[config.mk]
export PLATFORM = asap7
export DESIGN_NAME = amber128_ifetch_buffer
export DESIGN_NICKNAME = d
export VERILOG_FILES = /design/src/rtl/amber128_ifetch_buffer.sv
export SDC_FILE = /design/constraint.sdc
export NUM_CORES = 1
export LEC_CHECK = 0
export ABC_AREA = 1
export ABC_CLOCK_PERIOD_IN_PS = 570
export BUFFER_PORTS_ARGS = -buffer_cell BUFx4_ASAP7_75t_R
export CAP_MARGIN = 10
export CORE_UTILIZATION = 55
export CORNER = TC
export DETAILED_ROUTE_END_ITERATION = 7
export PLACE_DENSITY = 0.8
export SYNTH_ARGS = -nofsm -noshare
export SYNTH_HDL_FRONTEND = slang
export SYNTH_SLANG_ARGS = --single-unit
[constraint.sdc]
# times in ps, capacitances in fF
create_clock -name clk_i -period 570 [get_ports clk_i]
set_clock_uncertainty 10 [all_clocks]
set_input_delay 114 -clock clk_i [delete_from_list [all_inputs] [get_ports clk_i]]
set_output_delay 114 -clock clk_i [all_outputs]
set_load 1 [all_outputs]
[src/rtl/amber128_ifetch_buffer.sv]
// rtl/amber128_ifetch_buffer.sv - sequential bundle prefetch buffer with redirect flush for the amber128 IMEM port
module amber128_ifetch_buffer #(
  parameter int unsigned DEPTH        = 2,
  parameter int unsigned BUNDLE_BYTES = 16
) (
  input  logic          clk_i,
  input  logic          rst_i,
  input  logic          clk_en_i,
  input  logic [63:0]   core_addr_i,
  output logic [127:0]  core_data_o,
  output logic          core_valid_o,
  output logic          core_err_o,
  output logic          redirect_o,
  output logic          mem_req_o,
  output logic [63:0]   mem_addr_o,
  input  logic          mem_gnt_i,
  input  logic          mem_rvalid_i,
  input  logic [127:0]  mem_rdata_i,
  input  logic          mem_err_i
);

  localparam int unsigned OFF_W = $clog2(BUNDLE_BYTES);
  localparam int unsigned TAG_W = 64 - OFF_W;
  localparam int unsigned PTR_W = $clog2(DEPTH);
  localparam int unsigned CNT_W = PTR_W + 1;

  // FIFO storage: one tag/data/error triple per entry
  logic [TAG_W-1:0] tag_q  [DEPTH];
  logic [127:0]     data_q [DEPTH];
  logic [DEPTH-1:0] err_q;

  logic [PTR_W-1:0] rd_ptr_q, wr_ptr_q;
  logic [CNT_W-1:0] count_q;
  logic [TAG_W-1:0] fetch_tag_q;
  logic [TAG_W-1:0] req_tag_q;
  logic             outstanding_q;
  logic             discard_q;
  logic             halt_q;

  logic [TAG_W-1:0] core_tag;
  logic [TAG_W-1:0] head_tag;
  logic [TAG_W-1:0] exp_tag;
  logic             not_empty;
  logic             mismatch;
  logic             resp;
  logic             pending_push;
  logic             pop;
  logic             grant;
  logic [CNT_W:0]   occupancy;
  logic             unused_addr_bits;

  assign core_tag         = core_addr_i[63:OFF_W];
  assign unused_addr_bits = ^core_addr_i[OFF_W-1:0];
  assign head_tag         = tag_q[rd_ptr_q];
  assign not_empty        = (count_q != '0);

  // Address the core is expected to ask for next; anything else (other than head+1) is a redirect
  always_comb begin
    exp_tag = fetch_tag_q;
    if (not_empty) begin
      exp_tag = head_tag;
    end else if (outstanding_q && !discard_q) begin
      exp_tag = req_tag_q;
    end
  end

  assign mismatch     = (core_tag != exp_tag) &&
                        !(not_empty && (core_tag == exp_tag + TAG_W'(1)));
  assign resp         = mem_rvalid_i && outstanding_q;
  assign pending_push = resp && !discard_q;
  assign pop          = not_empty && (core_tag == head_tag + TAG_W'(1));
  assign occupancy    = {1'b0, count_q} + {{CNT_W{1'b0}}, pending_push};

  assign mem_req_o    = !rst_i && !outstanding_q && !halt_q && !mismatch &&
                        (occupancy < (CNT_W+1)'(DEPTH));
  assign mem_addr_o   = {fetch_tag_q, {OFF_W{1'b0}}};
  assign grant        = mem_req_o && mem_gnt_i;

  assign redirect_o   = mismatch && clk_en_i && !rst_i;
  assign core_valid_o = not_empty && (head_tag == core_tag);
  assign core_err_o   = core_valid_o && err_q[rd_ptr_q];
  assign core_data_o  = data_q[rd_ptr_q];

  // Pointer, occupancy, request and flush state
  always_ff @(posedge clk_i) begin
    if (rst_i) begin
      rd_ptr_q      <= '0;
      wr_ptr_q      <= '0;
      count_q       <= '0;
      fetch_tag_q   <= '0;
      req_tag_q     <= '0;
      outstanding_q <= 1'b0;
      discard_q     <= 1'b0;
      halt_q        <= 1'b0;
    end else if (clk_en_i) begin
      if (mismatch) begin
        // Flush: a response landing now is consumed and dropped, a later one is squashed
        rd_ptr_q      <= '0;
        wr_ptr_q      <= '0;
        count_q       <= '0;
        fetch_tag_q   <= core_tag;
        halt_q        <= 1'b0;
        outstanding_q <= outstanding_q && !mem_rvalid_i;
        discard_q     <= outstanding_q && !mem_rvalid_i;
      end else begin
        if (grant) begin
          outstanding_q <= 1'b1;
          req_tag_q     <= fetch_tag_q;
          fetch_tag_q   <= fetch_tag_q + TAG_W'(1);
        end
        if (resp) begin
          outstanding_q <= 1'b0;
          discard_q     <= 1'b0;
          if (!discard_q && mem_err_i) begin
            halt_q <= 1'b1;
          end
        end
        if (pending_push) begin
          wr_ptr_q <= wr_ptr_q + PTR_W'(1);
        end
        if (pop) begin
          rd_ptr_q <= rd_ptr_q + PTR_W'(1);
        end
        if (pending_push && !pop) begin
          count_q <= count_q + CNT_W'(1);
        end else if (pop && !pending_push) begin
          count_q <= count_q - CNT_W'(1);
        end
      end
    end
  end

  // Entry write on an accepted, non-squashed response
  always_ff @(posedge clk_i) begin
    if (rst_i) begin
      for (int i = 0; i < int'(DEPTH); i++) begin
        tag_q[i]  <= '0;
        data_q[i] <= '0;
      end
      err_q <= '0;
    end else if (clk_en_i && !mismatch && pending_push) begin
      tag_q[wr_ptr_q]  <= req_tag_q;
      data_q[wr_ptr_q] <= mem_rdata_i;
      err_q[wr_ptr_q]  <= mem_err_i;
    end
  end

endmodule

[asap7_excerpts/config.mk]
# Some lines of asap7/config.mk
# A value set with ?= is a default, which the design's own settings replace.
export DONT_USE_CELLS          = *x1p*_ASAP7* *xp*_ASAP7*
export DONT_USE_CELLS          += SDF* ICG*
export PLACE_DENSITY ?= 0.60
export MIN_ROUTING_LAYER       ?= M2
export MIN_CLK_ROUTING_LAYER   ?= M4
export MAX_ROUTING_LAYER       ?= M7
[asap7_excerpts/tech.lef]
# Some lines of asap7/lef/asap7_tech_1x_201209.lef
LAYER M1
  TYPE ROUTING ;
  DIRECTION VERTICAL ;
  PITCH 0.036 ;
  WIDTH 0.018 ;
END M1
LAYER M2
  TYPE ROUTING ;
  DIRECTION HORIZONTAL ;
  WIDTH 0.018 ;
  PITCH 0.045 0.036 ;
END M2
LAYER M3
  TYPE ROUTING ;
  DIRECTION VERTICAL ;
  PITCH 0.036 ;
  WIDTH 0.018 ;
END M3
LAYER M4
  TYPE ROUTING ;
  DIRECTION HORIZONTAL ;
  PITCH 0.048 ;
  WIDTH 0.024 ;
END M4
LAYER M5
  TYPE ROUTING ;
  DIRECTION VERTICAL ;
  PITCH 0.048 ;
  WIDTH 0.024 ;
END M5
LAYER M6
  TYPE ROUTING ;
  DIRECTION HORIZONTAL ;
  PITCH 0.064 ;
  WIDTH 0.032 ;
END M6
LAYER M7
  TYPE ROUTING ;
  DIRECTION VERTICAL ;
  PITCH 0.064 ;
  WIDTH 0.032 ;
  TYPE ROUTING ;
  DIRECTION VERTICAL ;
END M7
# Some lines of asap7/lef/asap7sc7p5t_28_R_1x_220121a.lef
SITE asap7sc7p5t
  CLASS CORE ;
  SIZE 0.054 BY 0.270 ;
END asap7sc7p5t
[asap7_excerpts/setRC.tcl]
# Some lines of asap7/setRC.tcl
# Resistance in kohm and capacitance in fF, per um of wire. Final timing uses extracted values instead.
set_layer_rc -layer M2 -resistance 4.62311E-02 -capacitance 1.84542E-01
set_layer_rc -layer M3 -resistance 3.63251E-02 -capacitance 1.53955E-01
set_layer_rc -layer M4 -resistance 2.03083E-02 -capacitance 1.89434E-01
set_layer_rc -layer M5 -resistance 1.93005E-02 -capacitance 1.71593E-01
set_layer_rc -layer M6 -resistance 1.18619E-02 -capacitance 1.76146E-01
set_layer_rc -layer M7 -resistance 1.25311E-02 -capacitance 1.47030E-01
set_wire_rc -signal -resistance 3.23151E-02 -capacitance 1.73323E-01
set_wire_rc -clock -resistance 5.13971E-02 -capacitance 1.44549E-01
[asap7_excerpts/cells.lib]
/* Parts of the Liberty data used for synthesis and timing (excerpt, values as in the source). It
   holds, for a selection of cell families, the type with the most total area after synthesis (run
   1). It also covers part of the worst setup path after synthesis (run 1). Delay tables are given
   for some arcs of that path. Where several tables fit an arc's edges, the slowest sets its delay;
   tables that set no delay on this path are left out. The other tables are samples, cut to their
   first index points. Units and nominal conditions, the same in each file, are given once.
   Everything else is left out. */
/* asap7/lib/NLDM/asap7sc7p5t_INVBUF_RVT_TT_nldm_220122.lib.gz */
library (asap7sc7p5t_INVBUF_RVT_TT_nldm_211120) {
  delay_model : table_lookup;
  capacitive_load_unit (1,ff);
  leakage_power_unit : "1pW";
  time_unit : "1ps";
  voltage_unit : "1V";
  nom_temperature : 25;
  nom_voltage : 0.7;
  operating_conditions (PVT_0P7V_25C) {
    process : 1;
    temperature : 25;
    voltage : 0.7;
  }
  lu_table_template (delay_template_7x7_x1) {
    variable_1 : input_net_transition;
    variable_2 : total_output_net_capacitance;
  }
  cell (BUFx6f_ASAP7_75t_R) {
    area : 0.1458;
    pin (Y) {
      direction : output;
      function : "A";
      max_capacitance : 184.32;
      timing () {
        related_pin : "A";
        timing_sense : positive_unate;
        timing_type : combinational;
        cell_fall (delay_template_7x7_x1) {
          index_1 ("5, 10, 20, 40, 80, 160, 320");
          index_2 ("2.88, 5.76, 11.52, 23.04, 46.08, 92.16, 184.32");
          values ( \
            "15.8558, 18.1043, 21.8641, 28.5753, 41.4033, 66.7055, 117.228", \
            "17.6858, 19.9362, 23.7036, 30.4251, 43.2495, 68.5685, 119.083", \
            "21.2604, 23.4789, 27.2467, 33.9522, 46.7578, 72.028, 122.543", \
            "27.2737, 29.6023, 33.501, 40.2615, 53.0502, 78.4474, 128.971", \
            "35.5785, 38.1133, 42.1747, 49.1103, 61.9839, 87.2891, 137.748", \
            "46.8189, 49.6562, 54.0969, 61.3466, 74.2953, 99.6163, 150.213", \
            "62.2754, 65.5446, 70.569, 78.3292, 91.6669, 116.761, 167" \
          );
        }
      }
    }
    pin (A) {
      direction : input;
      capacitance : 1.20287;
    }
  }
  cell (INVx1_ASAP7_75t_R) {
    area : 0.04374;
    leakage_power () {
      value : 51.1588;
    }
    pin (Y) {
      direction : output;
      function : "!A";
      max_capacitance : 46.08;
    }
    pin (A) {
      direction : input;
      capacitance : 0.619928;
    }
  }
}
/* asap7/lib/NLDM/asap7sc7p5t_OA_RVT_TT_nldm_211120.lib.gz */
library (asap7sc7p5t_OA_RVT_TT_nldm_211120) {
  lu_table_template (delay_template_7x7_x1) {
    variable_1 : input_net_transition;
    variable_2 : total_output_net_capacitance;
  }
  power_lut_template (power_template_7x7_x1) {
    variable_1 : input_transition_time;
    variable_2 : total_output_net_capacitance;
  }
  cell (OAI21x1_ASAP7_75t_R) {
    area : 0.11664;
    leakage_power () {
      value : 140.085;
    }
    pin (Y) {
      direction : output;
      function : "(!A1 * !A2) + (!B)";
      max_capacitance : 46.08;
      timing () {
        related_pin : "A1";
        timing_sense : negative_unate;
        timing_type : combinational;
        cell_fall (delay_template_7x7_x1) {
          index_1 ("5, 10, 20, 40, 80, 160, 320");
          index_2 ("0.72, 1.44, 2.88, 5.76, 11.52, 23.04, 46.08");
          values ( \
            "7.64595, 9.78613, 13.9435, 22.1568, 38.5133, 71.1851, 136.515", \
            "8.78214, 10.9496, 15.1471, 23.3949, 39.765, 72.4456, 137.773", \
            "10.4612, 12.9974, 17.48, 25.8351, 42.2298, 74.9463, 140.161", \
            "12.9795, 16.0822, 21.3603, 30.4874, 47.0291, 79.747, 144.937", \
            "16.2554, 20.3794, 27.0943, 38.0057, 56.4349, 89.3578, 154.443", \
            "20.0422, 25.7636, 34.7543, 49.0812, 71.4362, 107.899, 173.718", \
            "24.0582, 31.8729, 44.2144, 63.6931, 92.9993, 138.167, 212.049" \
          );
        }
      }
      internal_power () {
        related_pin : "B";
        when : "(!A1 * A2)";
        rise_power (power_template_7x7_x1) {
          index_1 ("5, 10");
          index_2 ("0.72, 1.44, 2.88");
          values ( \
            "0.340016, 0.343668, 0.349536", \
            "0.330112, 0.336726, 0.33913" \
          );
        }
      }
    }
    pin (A1) {
      direction : input;
      capacitance : 1.1124;
    }
    pin (A2) {
      direction : input;
      capacitance : 0.952497;
    }
    pin (B) {
      direction : input;
      capacitance : 1.25069;
    }
  }
}
/* asap7/lib/NLDM/asap7sc7p5t_SEQ_RVT_TT_nldm_220123.lib */
library (asap7sc7p5t_SEQ_RVT_TT_nldm_220123) {
  power_lut_template (passive_power_template_7x1) {
    variable_1 : input_transition_time;
  }
  cell (DFFHQNx1_ASAP7_75t_R) {
    area : 0.2916;
    leakage_power () {
      value : 229.737;
    }
    pin (QN) {
      direction : output;
      function : "IQN";
      max_capacitance : 46.08;
    }
    pin (CLK) {
      direction : input;
      capacitance : 0.474736;
      internal_power () {
        when : "(!D * !QN)";
        fall_power (passive_power_template_7x1) {
          index_1 ("5, 10");
          values ( \
            "0.573837, 0.570405" \
          );
        }
      }
    }
    pin (D) {
      direction : input;
      capacitance : 0.558822;
    }
    ff (IQN,IQNN) {
      clocked_on : "CLK";
      next_state : "!D";
    }
  }
}
/* asap7/lib/NLDM/asap7sc7p5t_SIMPLE_RVT_TT_nldm_211120.lib.gz */
library (asap7sc7p5t_SIMPLE_RVT_TT_nldm_211120) {
  lu_table_template (delay_template_7x7_x1) {
    variable_1 : input_net_transition;
    variable_2 : total_output_net_capacitance;
  }
  cell (NAND2x1_ASAP7_75t_R) {
    area : 0.08748;
    leakage_power () {
      value : 91.2355;
    }
    pin (Y) {
      direction : output;
      function : "(!A) + (!B)";
      max_capacitance : 46.08;
    }
    pin (A) {
      direction : input;
      capacitance : 0.990183;
    }
    pin (B) {
      direction : input;
      capacitance : 0.990331;
    }
  }
  cell (NOR2x1_ASAP7_75t_R) {
    area : 0.08748;
    leakage_power () {
      value : 82.0628;
    }
    pin (Y) {
      direction : output;
      function : "(!A * !B)";
      max_capacitance : 46.08;
    }
    pin (A) {
      direction : input;
      capacitance : 1.00136;
    }
    pin (B) {
      direction : input;
      capacitance : 1.01718;
    }
  }
  cell (XNOR2x2_ASAP7_75t_R) {
    area : 0.16038;
    pin (Y) {
      direction : output;
      function : "(A * B) + (!A * !B)";
      max_capacitance : 92.16;
      timing () {
        related_pin : "B";
        timing_sense : negative_unate;
        timing_type : combinational;
        when : "!A";
        cell_fall (delay_template_7x7_x1) {
          index_1 ("5, 10, 20, 40, 80, 160, 320");
          index_2 ("1.44, 2.88, 5.76, 11.52, 23.04, 46.08, 92.16");
          values ( \
            "34.1295, 37.7838, 43.7251, 54.0229, 73.1925, 110.789, 185.707", \
            "35.6131, 39.2336, 45.1802, 55.4651, 74.6497, 112.252, 187.178", \
            "38.2382, 41.883, 47.8217, 58.1077, 77.2829, 114.908, 189.825", \
            "42.1618, 45.8018, 51.7357, 62.0223, 81.1895, 118.785, 193.701", \
            "47.7911, 51.4048, 57.3205, 67.564, 86.7248, 124.338, 199.27", \
            "55.7011, 59.3283, 65.2642, 75.5284, 94.6766, 132.29, 207.137", \
            "66.5066, 70.1011, 76.0546, 86.3914, 105.582, 143.169, 218.006" \
          );
        }
      }
    }
    pin (A) {
      direction : input;
      capacitance : 0.972655;
    }
    pin (B) {
      direction : input;
      capacitance : 0.940348;
    }
  }
}
Use of the excerpt's cells after synthesis (run 1)
Cells by type
  DFFHQNx1: count 506, area of all instances 147.550 um2
  OAI21x1: count 572, area of all instances 66.718 um2
  NAND2x1: count 616, area of all instances 53.888 um2
  NOR2x1: count 604, area of all instances 52.838 um2
  INVx1: count 708, area of all instances 30.968 um2
  XNOR2x2: count 22, area of all instances 3.528 um2
  BUFx6f: count 4, area of all instances 0.583 um2
  other types (27): count 1169, area of all instances 136.396 um2
  all cells: count 4201, area of all instances 492.469 um2

Cell delays on the worst setup path before layout (run 1)
OpenSTA, ideal clock, no wires.
Start of the path
  path type: reg-to-reg
  launch clock arrival: 0.0 ps
Arc by arc
  DFFHQNx1: pins CLK to QN, transitions rise to fall, input slew 0.0 ps, fanout 2, output load 2.39 fF, cell delay 54.4 ps
  BUFx6f: pins A to Y, transitions fall to fall, input slew 31.6 ps, fanout 10, output load 8.52 fF, cell delay 28.9 ps
  BUFx4f: pins A to Y, transitions fall to fall, input slew 15.0 ps, fanout 10, output load 9.68 fF, cell delay 27.7 ps
  OAI21x1: pins A2 to Y, transitions fall to rise, input slew 20.8 ps, fanout 4, output load 3.34 fF, cell delay 24.8 ps
  NOR2x1: pins A to Y, transitions rise to fall, input slew 37.0 ps, fanout 3, output load 5.26 fF, cell delay 35.0 ps
  NAND2x2: pins B to Y, transitions fall to rise, input slew 44.2 ps, fanout 3, output load 3.65 fF, cell delay 25.6 ps
  NOR2x1: pins B to Y, transitions rise to fall, input slew 28.4 ps, fanout 4, output load 4.38 fF, cell delay 27.6 ps
  NAND2x1: pins B to Y, transitions fall to rise, input slew 38.9 ps, fanout 3, output load 2.62 fF, cell delay 28.2 ps
  NOR2x1: pins A to Y, transitions rise to fall, input slew 32.7 ps, fanout 4, output load 4.23 fF, cell delay 30.1 ps
  NAND2x1: pins B to Y, transitions fall to rise, input slew 37.2 ps, fanout 1, output load 0.94 fF, cell delay 18.5 ps
  XNOR2x2: pins B to Y, transitions rise to fall, input slew 19.8 ps, fanout 2, output load 2.14 fF, cell delay 40.0 ps
  NAND2x1: pins B to Y, transitions fall to rise, input slew 14.4 ps, fanout 1, output load 1.02 fF, cell delay 12.9 ps
  NOR2x1: pins B to Y, transitions rise to fall, input slew 16.9 ps, fanout 1, output load 0.99 fF, cell delay 12.0 ps
  NAND2x1: pins B to Y, transitions fall to rise, input slew 13.4 ps, fanout 1, output load 1.02 fF, cell delay 12.5 ps
  NOR2x1: pins B to Y, transitions rise to fall, input slew 16.4 ps, fanout 1, output load 1.29 fF, cell delay 13.1 ps
  NAND3x1: pins A to Y, transitions fall to rise, input slew 16.9 ps, fanout 2, output load 2.22 fF, cell delay 20.2 ps
  OAI21x1: pins A1 to Y, transitions rise to fall, input slew 34.4 ps, fanout 6, output load 8.14 fF, cell delay 36.0 ps
  NAND3x2: pins A to Y, transitions fall to rise, input slew 57.5 ps, fanout 9, output load 4.90 fF, cell delay 34.1 ps
  BUFx2: pins A to Y, transitions rise to rise, input slew 38.1 ps, fanout 10, output load 6.20 fF, cell delay 37.5 ps
  BUFx2: pins A to Y, transitions rise to rise, input slew 31.2 ps, fanout 10, output load 12.92 fF, cell delay 49.0 ps
  NAND3x1: pins A to Y, transitions rise to fall, input slew 60.0 ps, fanout 1, output load 1.25 fF, cell delay 17.7 ps
  OAI21x1: pins B to Y, transitions fall to rise, input slew 23.1 ps, fanout 1, output load 0.56 fF, cell delay 10.0 ps
End of the path
  arrival time: 595.6 ps
  data required time: 538.4 ps
  path slack: -57.2 ps

==> impl_metrics.env, run 1 <==
export IMPL_timing_rr_end="data_q[0][94]$_SDFFCE_PN0P_"
export IMPL_tightestPinTransition_ps=337.2
export IMPL_synth_area_um2=492.5
export IMPL_fp_coreArea_um2=886.9
export IMPL_via_per_inst=7.084
export IMPL_avgSynthCellArea_um2=0.1172
export IMPL_final_layout_size_suffix_gt1_frac=0.2659
export IMPL_die_w_um=31.92
export IMPL_ys_ff_latch=506
export IMPL_die_area_um2=1019
export IMPL_synth_top_area_cell="DFFHQNx1"
export IMPL_cts_buffer_depth=3
export IMPL_required_ps=446
export IMPL_wire_per_inst_um=2.244
export IMPL_pin_count=394
export IMPL_fmax_mhz=1352
export IMPL_grt_usage=0.1340
export IMPL_num_vias=36740
export IMPL_irDropWorstVdd_mv=2.904
export IMPL_clk_latency_ps=108
export IMPL_critPathMaxFanout=8
export IMPL_slew_headroom=-0.05387
export IMPL_fin_util=0.6683
export IMPL_leakagePower_nw=607.9
export IMPL_fillers=4568
export IMPL_cp_start_kind="register"
export IMPL_place_inst=5089
export IMPL_rows=110
export IMPL_hpwl_mm=9.023
export IMPL_reg2regPathDepth=23
export IMPL_dpl_cell_area_um2=570.6
export IMPL_path_clk_slew_ps=21
export IMPL_cts_buffers=28
export IMPL_grt_pass1_vias=33280
export IMPL_routed_wl_mm=11.64
export IMPL_place_gp_congestion=0.6353
export IMPL_r2r_slack_ps=-85
export IMPL_endpoint_kind="output pin"
export IMPL_total_power_mw=2.228
export IMPL_yosysSeqAreaShare=0.2996
export IMPL_grt_pass1_wl_mm=17.73
export IMPL_clockRootBuffer="BUFx8"
export IMPL_fin_ws_ps=-169.8
export IMPL_yosys_top_cells_area="DFFHQNx1 (30%), OAI21x1 (14%), NAND2x1 (11%)"
export IMPL_p_per_area_nw_per_um2=3759
export IMPL_hold_end="data_q[0][26]$_SDFFCE_PN0P_"
export IMPL_synth_distinct_cells=34
export IMPL_hold_viol_final=0
export IMPL_finalSetupTns_ps=-36545
export IMPL_setup_viol=577
export IMPL_cap_violations=0
export IMPL_arrival_ps=616
export IMPL_insertedDiodeCount=0
export IMPL_outcome="finished, violations left"
export IMPL_cts_sinks=506
export IMPL_worst_setup_path_type="register to output pin"
export IMPL_cts_max_level=1
export IMPL_worstHoldStart="mem_rdata_i[26]"
export IMPL_post_route_drc_count=0
export IMPL_layout_nets=5087
export IMPL_synth_top_area_share=0.2996
export IMPL_final_cell_area_um2=592.8
export IMPL_hold_depth=3
export IMPL_synthToLayoutAreaGrowth_pct=20.36
export IMPL_final_period_utilization=1.298
export IMPL_syn_inst=4201
export IMPL_dr_first_iter_drc_count=616
export IMPL_grt_overflow=0
export IMPL_drv_slew=14
export IMPL_ant_nets=0
export IMPL_violations="slew limit, setup timing"
export IMPL_dp_slack_ps=-69.06
export IMPL_period_needed_ps=739.8
export IMPL_die_y_um=31.92
export IMPL_io_buffers=385
export IMPL_grt_max_degree=115
export IMPL_yosysWarningCount=1
export IMPL_firstDrtPassIters=6
export IMPL_min_path_type="input pin to register"
export IMPL_whs_ps=28.01
export IMPL_cts_tree="built"
export IMPL_stdcell_count=5187
export IMPL_rsz0062_at_grt="yes"
export IMPL_initial_core_util=0.5553
routing by layer:
| metal | GRT usage | wire, um | part of all wire | vias to the layer above |
|---|---|---|---|---|
| M2 | 0.3180 | 4191 | 0.36 | 19790 |
| M1 | - | - | - | 14430 |
| M6 | 0 | 3 | 0.00026 | 0 |
| M5 | 0.02406 | 356 | 0.031 | 2 |
| M7 | 0 | 0 | 0 | - |
| M4 | 0.02644 | 1336 | 0.11 | 328 |
| M3 | 0.2805 | 5751 | 0.49 | 2191 |
layout make-up:
cell class                      count  area (um2)  share of cell area
Tie cell                            4      0.1750           0.0002952
Multi-Input combinational cell   2751       297.2              0.5014
Tap cell                          276       8.048             0.01358
Timing Repair Buffer              889       96.20              0.1623
Clock inverter                      5      0.6561            0.001107
Clock buffer                       47       11.72             0.01978
Inverter                          709       31.19             0.05261
Sequential cell                   506       147.6              0.2490
Yosys cell counts (all sizes together):
library cell and number:
AND3 27, OAI22 2, NAND2 621, OR4 3, OAI21 572, NAND3 233, DFFHQN 506, AND2 42
OR3 8, AO31 1, AOI21 37, AND4 26, AND5 8, NOR3 21, NOR2 610, OR2 4
AOI22 2, OA211 63, AO21 261, BUF 234, OR5 1, TIELO 1, XOR2 183, XNOR2 22
OA21 4, INV 709
cells in the final DEF, fill, tap and decap left out, types with 4 or more instances in the layout:
master,netlist,layout
BUFx6f,4,108
BUFx12f,0,23
AND5x1,8,8
OR3x1,8,8
AND2x2,42,41
DFFHQNx1,506,505
BUFx16f,0,26
NAND2x1,616,601
XOR2x2,183,183
BUFx10,0,12
OA211x2,63,63
NAND2x2,5,20
AND4x1,26,24
BUFx2,190,4
OAI21x1,572,572
BUFx3,34,359
AOI21x1,37,37
INVx1,708,701
BUFx4f,5,13
OR2x2,4,4
NOR2x2,6,12
BUFx4,0,382
NOR3x1,21,21
AND3x1,27,27
NAND3x1,231,230
OA21x2,4,4
NOR2x1,604,598
INVx2,1,6
TIELOx1,1,4
XNOR2x2,22,22
AO21x1,261,261
BUFx24,0,6
flip-flops by register name, summed over array words and instances (netlist names), named ones only:
register and flops:
rd_ptr_q 1, discard_q 1, data_q 256, halt_q 1, err_q 2, tag_q 120
count_q 2, outstanding_q 1, req_tag_q 60, fetch_tag_q 60, wr_ptr_q 1
cell families after synthesis:
family | count (synthesis) | synth area share
XOR/XNOR | 205 | 0.06676
other | 1 | 0.00008882
AO/OA/AOI/OAI | 942 | 0.2080
buffers and inverters | 943 | 0.09977
AND/OR/NAND/NOR | 1604 | 0.3258
flip-flops | 506 | 0.2996
worst max-delay path: stages, from the launching register on:
cell,delay (ps)
DFFHQNx3,91
BUFx12f,31
BUFx12f,23
OAI21x1,24
BUFx3,25
NOR2x1,15
NAND2x1,15
NOR2x1,20
NAND2x1,21
NOR2x1,23
NAND2x1,17
XNOR2x2,42
NAND2x1,14
NOR2x1,13
NAND2x1,13
NOR2x1,13
NAND3x1,21
OAI21x1,20
NOR2x2,15
NAND2x1,11
INVx2,13
BUFx4f,19
worst max path at each step:
stage                         from  slack [ps]          to  depth (start not counted)
after global routing      register        -190  redirect_o                         21
after floorplan           register         -42  redirect_o                         21
after CTS                 register        -168  redirect_o                         20
after global placement    register         -66  redirect_o                         20
after detailed placement  register         -69  redirect_o                         21
final                     register        -170  redirect_o                         21
report_power, final:
part / internal, mW / switching [mW]
combinational: 0.175 / 0.179
sequential: 1.06 / 0.00627
clock: 0.430 / 0.379
total: 1.66 / 0.564
what timing repair did:
item | 4_1_cts | 5_1_grt
pin swaps | 53 | 47
hold buffers | 0 | 0
gates resized for setup | 66 | 39
setup buffers | 24 | 15
endpoints found under the setup margin | 564 | 602
cloned | 8 | 0
Power figures use the tool's default switching activity.
==> inputs of run 2 (changes only) <==
Settings changed: CORE_MARGIN from default to 0.75, SETUP_SLACK_MARGIN from default to 5.0.
==> run 2 against run 1 <==
The flow finishes with violations (setup timing). Routed wire length rose by 2.0%. Global-route usage rose by 0.59 points. Count of clock-buffer cells in the layout down 2. Design area grew 1.3%. Combinational power is essentially flat. Setup slack improved by 0.72 ps. Highest routed layer is now M7. Critical path depth unchanged. Maximum frequency about the same.
==> impl_metrics.env, run 2 (synthesis results as in run 1) <==
export IMPL_tightestPinTransition_ps=239.0
export IMPL_wire_per_inst_um=2.281
export IMPL_fin_util=0.6757
export IMPL_fmax_mhz=1353
export IMPL_hold_viol_final=0
export IMPL_die_w_um=31.42
export IMPL_drv_slew=0
export IMPL_rsz0062_at_grt="yes"
export IMPL_die_y_um=31.42
export IMPL_crit_path_frequent_cell="NAND2x1"
export IMPL_insertedDiodeCount=0
export IMPL_wl_m4_mm=1.350
export IMPL_arrival_ps=615
export IMPL_p_per_area_nw_per_um2=3835
export IMPL_clk_latency_ps=109
export IMPL_whs_ps=28.00
export IMPL_final_period_utilization=1.297
export IMPL_routed_wl_mm=11.87
export IMPL_final_layout_size_suffix_gt1_frac=0.2700
export IMPL_max_flop_register="data_q"
export IMPL_largest_reg_flops=256
export IMPL_dr_wl_m3_mm=5.865
export IMPL_grt_busiest_layer="M2"
export IMPL_cts_max_level=1
export IMPL_p_sw_uw=587.2
export IMPL_violations="setup timing"
export IMPL_path_clk_slew_ps=19
export IMPL_fin_ws_ps=-169.1
export IMPL_required_ps=446
export IMPL_irDropWorstVdd_mv=2.826
export IMPL_p_clk_frac=0.385
export IMPL_slew_headroom=0.2531
export IMPL_max_stage_delay_ps=90
export IMPL_cap_violations=0
export IMPL_dr_first_iter_drc_count=662
export IMPL_ant_nets=0
export IMPL_cts_buffers=29
export IMPL_cts_buffer_depth=3
export IMPL_grt_pass1_vias=33760
export IMPL_internal_power_mw=1.715
export IMPL_grt_max_degree=123
export IMPL_firstDrtPassIters=5
export IMPL_worstHoldStart="mem_rdata_i[120]"
export IMPL_grt_use_m4=0.02607
export IMPL_outcome="finished, violations left"
export IMPL_critical_path_top_delay_family="simple AND/OR/NAND/NOR gates"
export IMPL_setup_viol=529
export IMPL_critPathMaxFanout=7
export IMPL_wl_m2_mm=4.237
export IMPL_layout_nets=5101
export IMPL_rows=110
export IMPL_power_frac_seq=0.462
export IMPL_die_area_um2=987.4
export IMPL_cts_tree="built"
export IMPL_holdBufCountCts=0
export IMPL_via_per_inst=7.106
export IMPL_cts_sinks=506
export IMPL_grt_overflow=0
export IMPL_worst_setup_path_type="register to output pin"
export IMPL_power_switching_share=0.2550
export IMPL_reg_top3="data_q (256), tag_q (120)"
export IMPL_synthToLayoutAreaGrowth_pct=21.90
export IMPL_crit_slowest_cell="DFFHQNx3"
export IMPL_hpwl_mm=8.921
export IMPL_grtUsagem3=0.2926
export IMPL_final_cell_mix="INVx1 (697), NAND2x1 (605), NOR2x1 (597), OAI21x1 (572), DFFHQNx1 (505)"
export IMPL_fp_coreArea_um2=888.5
export IMPL_total_power_mw=2.303
export IMPL_crit_chain="BUFx12f > BUFx6f > NAND2x1 > NAND2x1 > NAND2x1 > NOR2x1 > NAND2x1 > INVx1 > AND2x2 > NAND2x1 > XNOR2x2 > NAND2x1 > NOR2x1 > NAND3x1 > NOR2x1 > NAND2x1 > OAI21x1 > NOR2x2 > NAND2x1 > INVx2 > BUFx6f"
export IMPL_io_buffers=385
export IMPL_p_comb_frac=0.153
export IMPL_critPathBufInv=5
export IMPL_post_route_drc_count=0
export IMPL_grt_pass1_wl_mm=17.88
export IMPL_num_vias=36970
export IMPL_layout_commonest_cell="INVx1"
export IMPL_grt_usage=0.1399
export IMPL_endpoint_kind="output pin"
export IMPL_initial_core_util=0.5543
export IMPL_clockRootBuffer="BUFx8"
export IMPL_min_path_type="input pin to register"
export IMPL_leakagePower_nw=630.8
export IMPL_place_gp_congestion=0.6225
export IMPL_period_needed_ps=739.1
export IMPL_global_route_usage_m2=0.3309
export IMPL_pin_count=394
export IMPL_cp_start_kind="register"
run 2: tightest hold or removal path, cell delays in order:
cell and delay [ps]:
BUFx4 22, INVx1 14, OAI21x1 10
run 2: cell type report:
cell class	count	area [um2]
Multi-Input combinational cell	2751	297.8
Fill cell	4507	288.2
Sequential cell	506	147.6
Timing Repair Buffer	902	101.5
Inverter	709	31.24
Clock buffer	45	12.73
Tap cell	276	8.048
Clock inverter	9	1.196
Tie cell	4	0.1750
run 2: worst paths after layout:
path                             endpoint  slack (ps)  cells past startpoint
min reg2reg    tag_q[0][20]$_SDFFCE_PN0P_          43                      1
min          data_q[0][120]$_SDFFCE_PN0P_          28                      3
max reg2reg   data_q[0][35]$_SDFFCE_PN0P_        -110                     26
max                            redirect_o        -169                     21
run 2: timing repair:
action,CTS,global route
resized for setup,115,63
gates cloned,13,8
pin swaps,40,41
setup buffers,29,25
setup endpoints to repair,508,577
run 2: power groups by stage:
stage | Clock, mW | Sequential, mW | Combinational, mW
3_5_place_dp | 0 | 1.10 | 0.348
5_1_grt | 0.918 | 1.06 | 0.365
4_1_cts | 0.887 | 1.07 | 0.350
2_1_floorplan | 0 | 1.10 | 0.240
3_3_place_gp | 0 | 1.10 | 0.347
6_report | 0.886 | 1.06 | 0.352
run 2: per-stage QoR:
stage	setup WS, ps	TNS [ps]	instance area [um2]	std cells
after floorplan	-41.69	-13334	494.2	4204
after global placement	-72.10	-28987	568.6	5074
after detailed placement	-75.11	-30811	568.6	5074
after CTS	-165.6	-34717	592.5	5170
after global routing	-194.8	-54168	600.3	5202
final	-169.1	-44746	600.3	5202
run 2: layer usage:
layer	part of all wire	vias up
M7	0.00025	-
M6	0	2
M5	0.034	2
M4	0.11	350
M3	0.49	2211
M2	0.36	19940
M1	-	14460
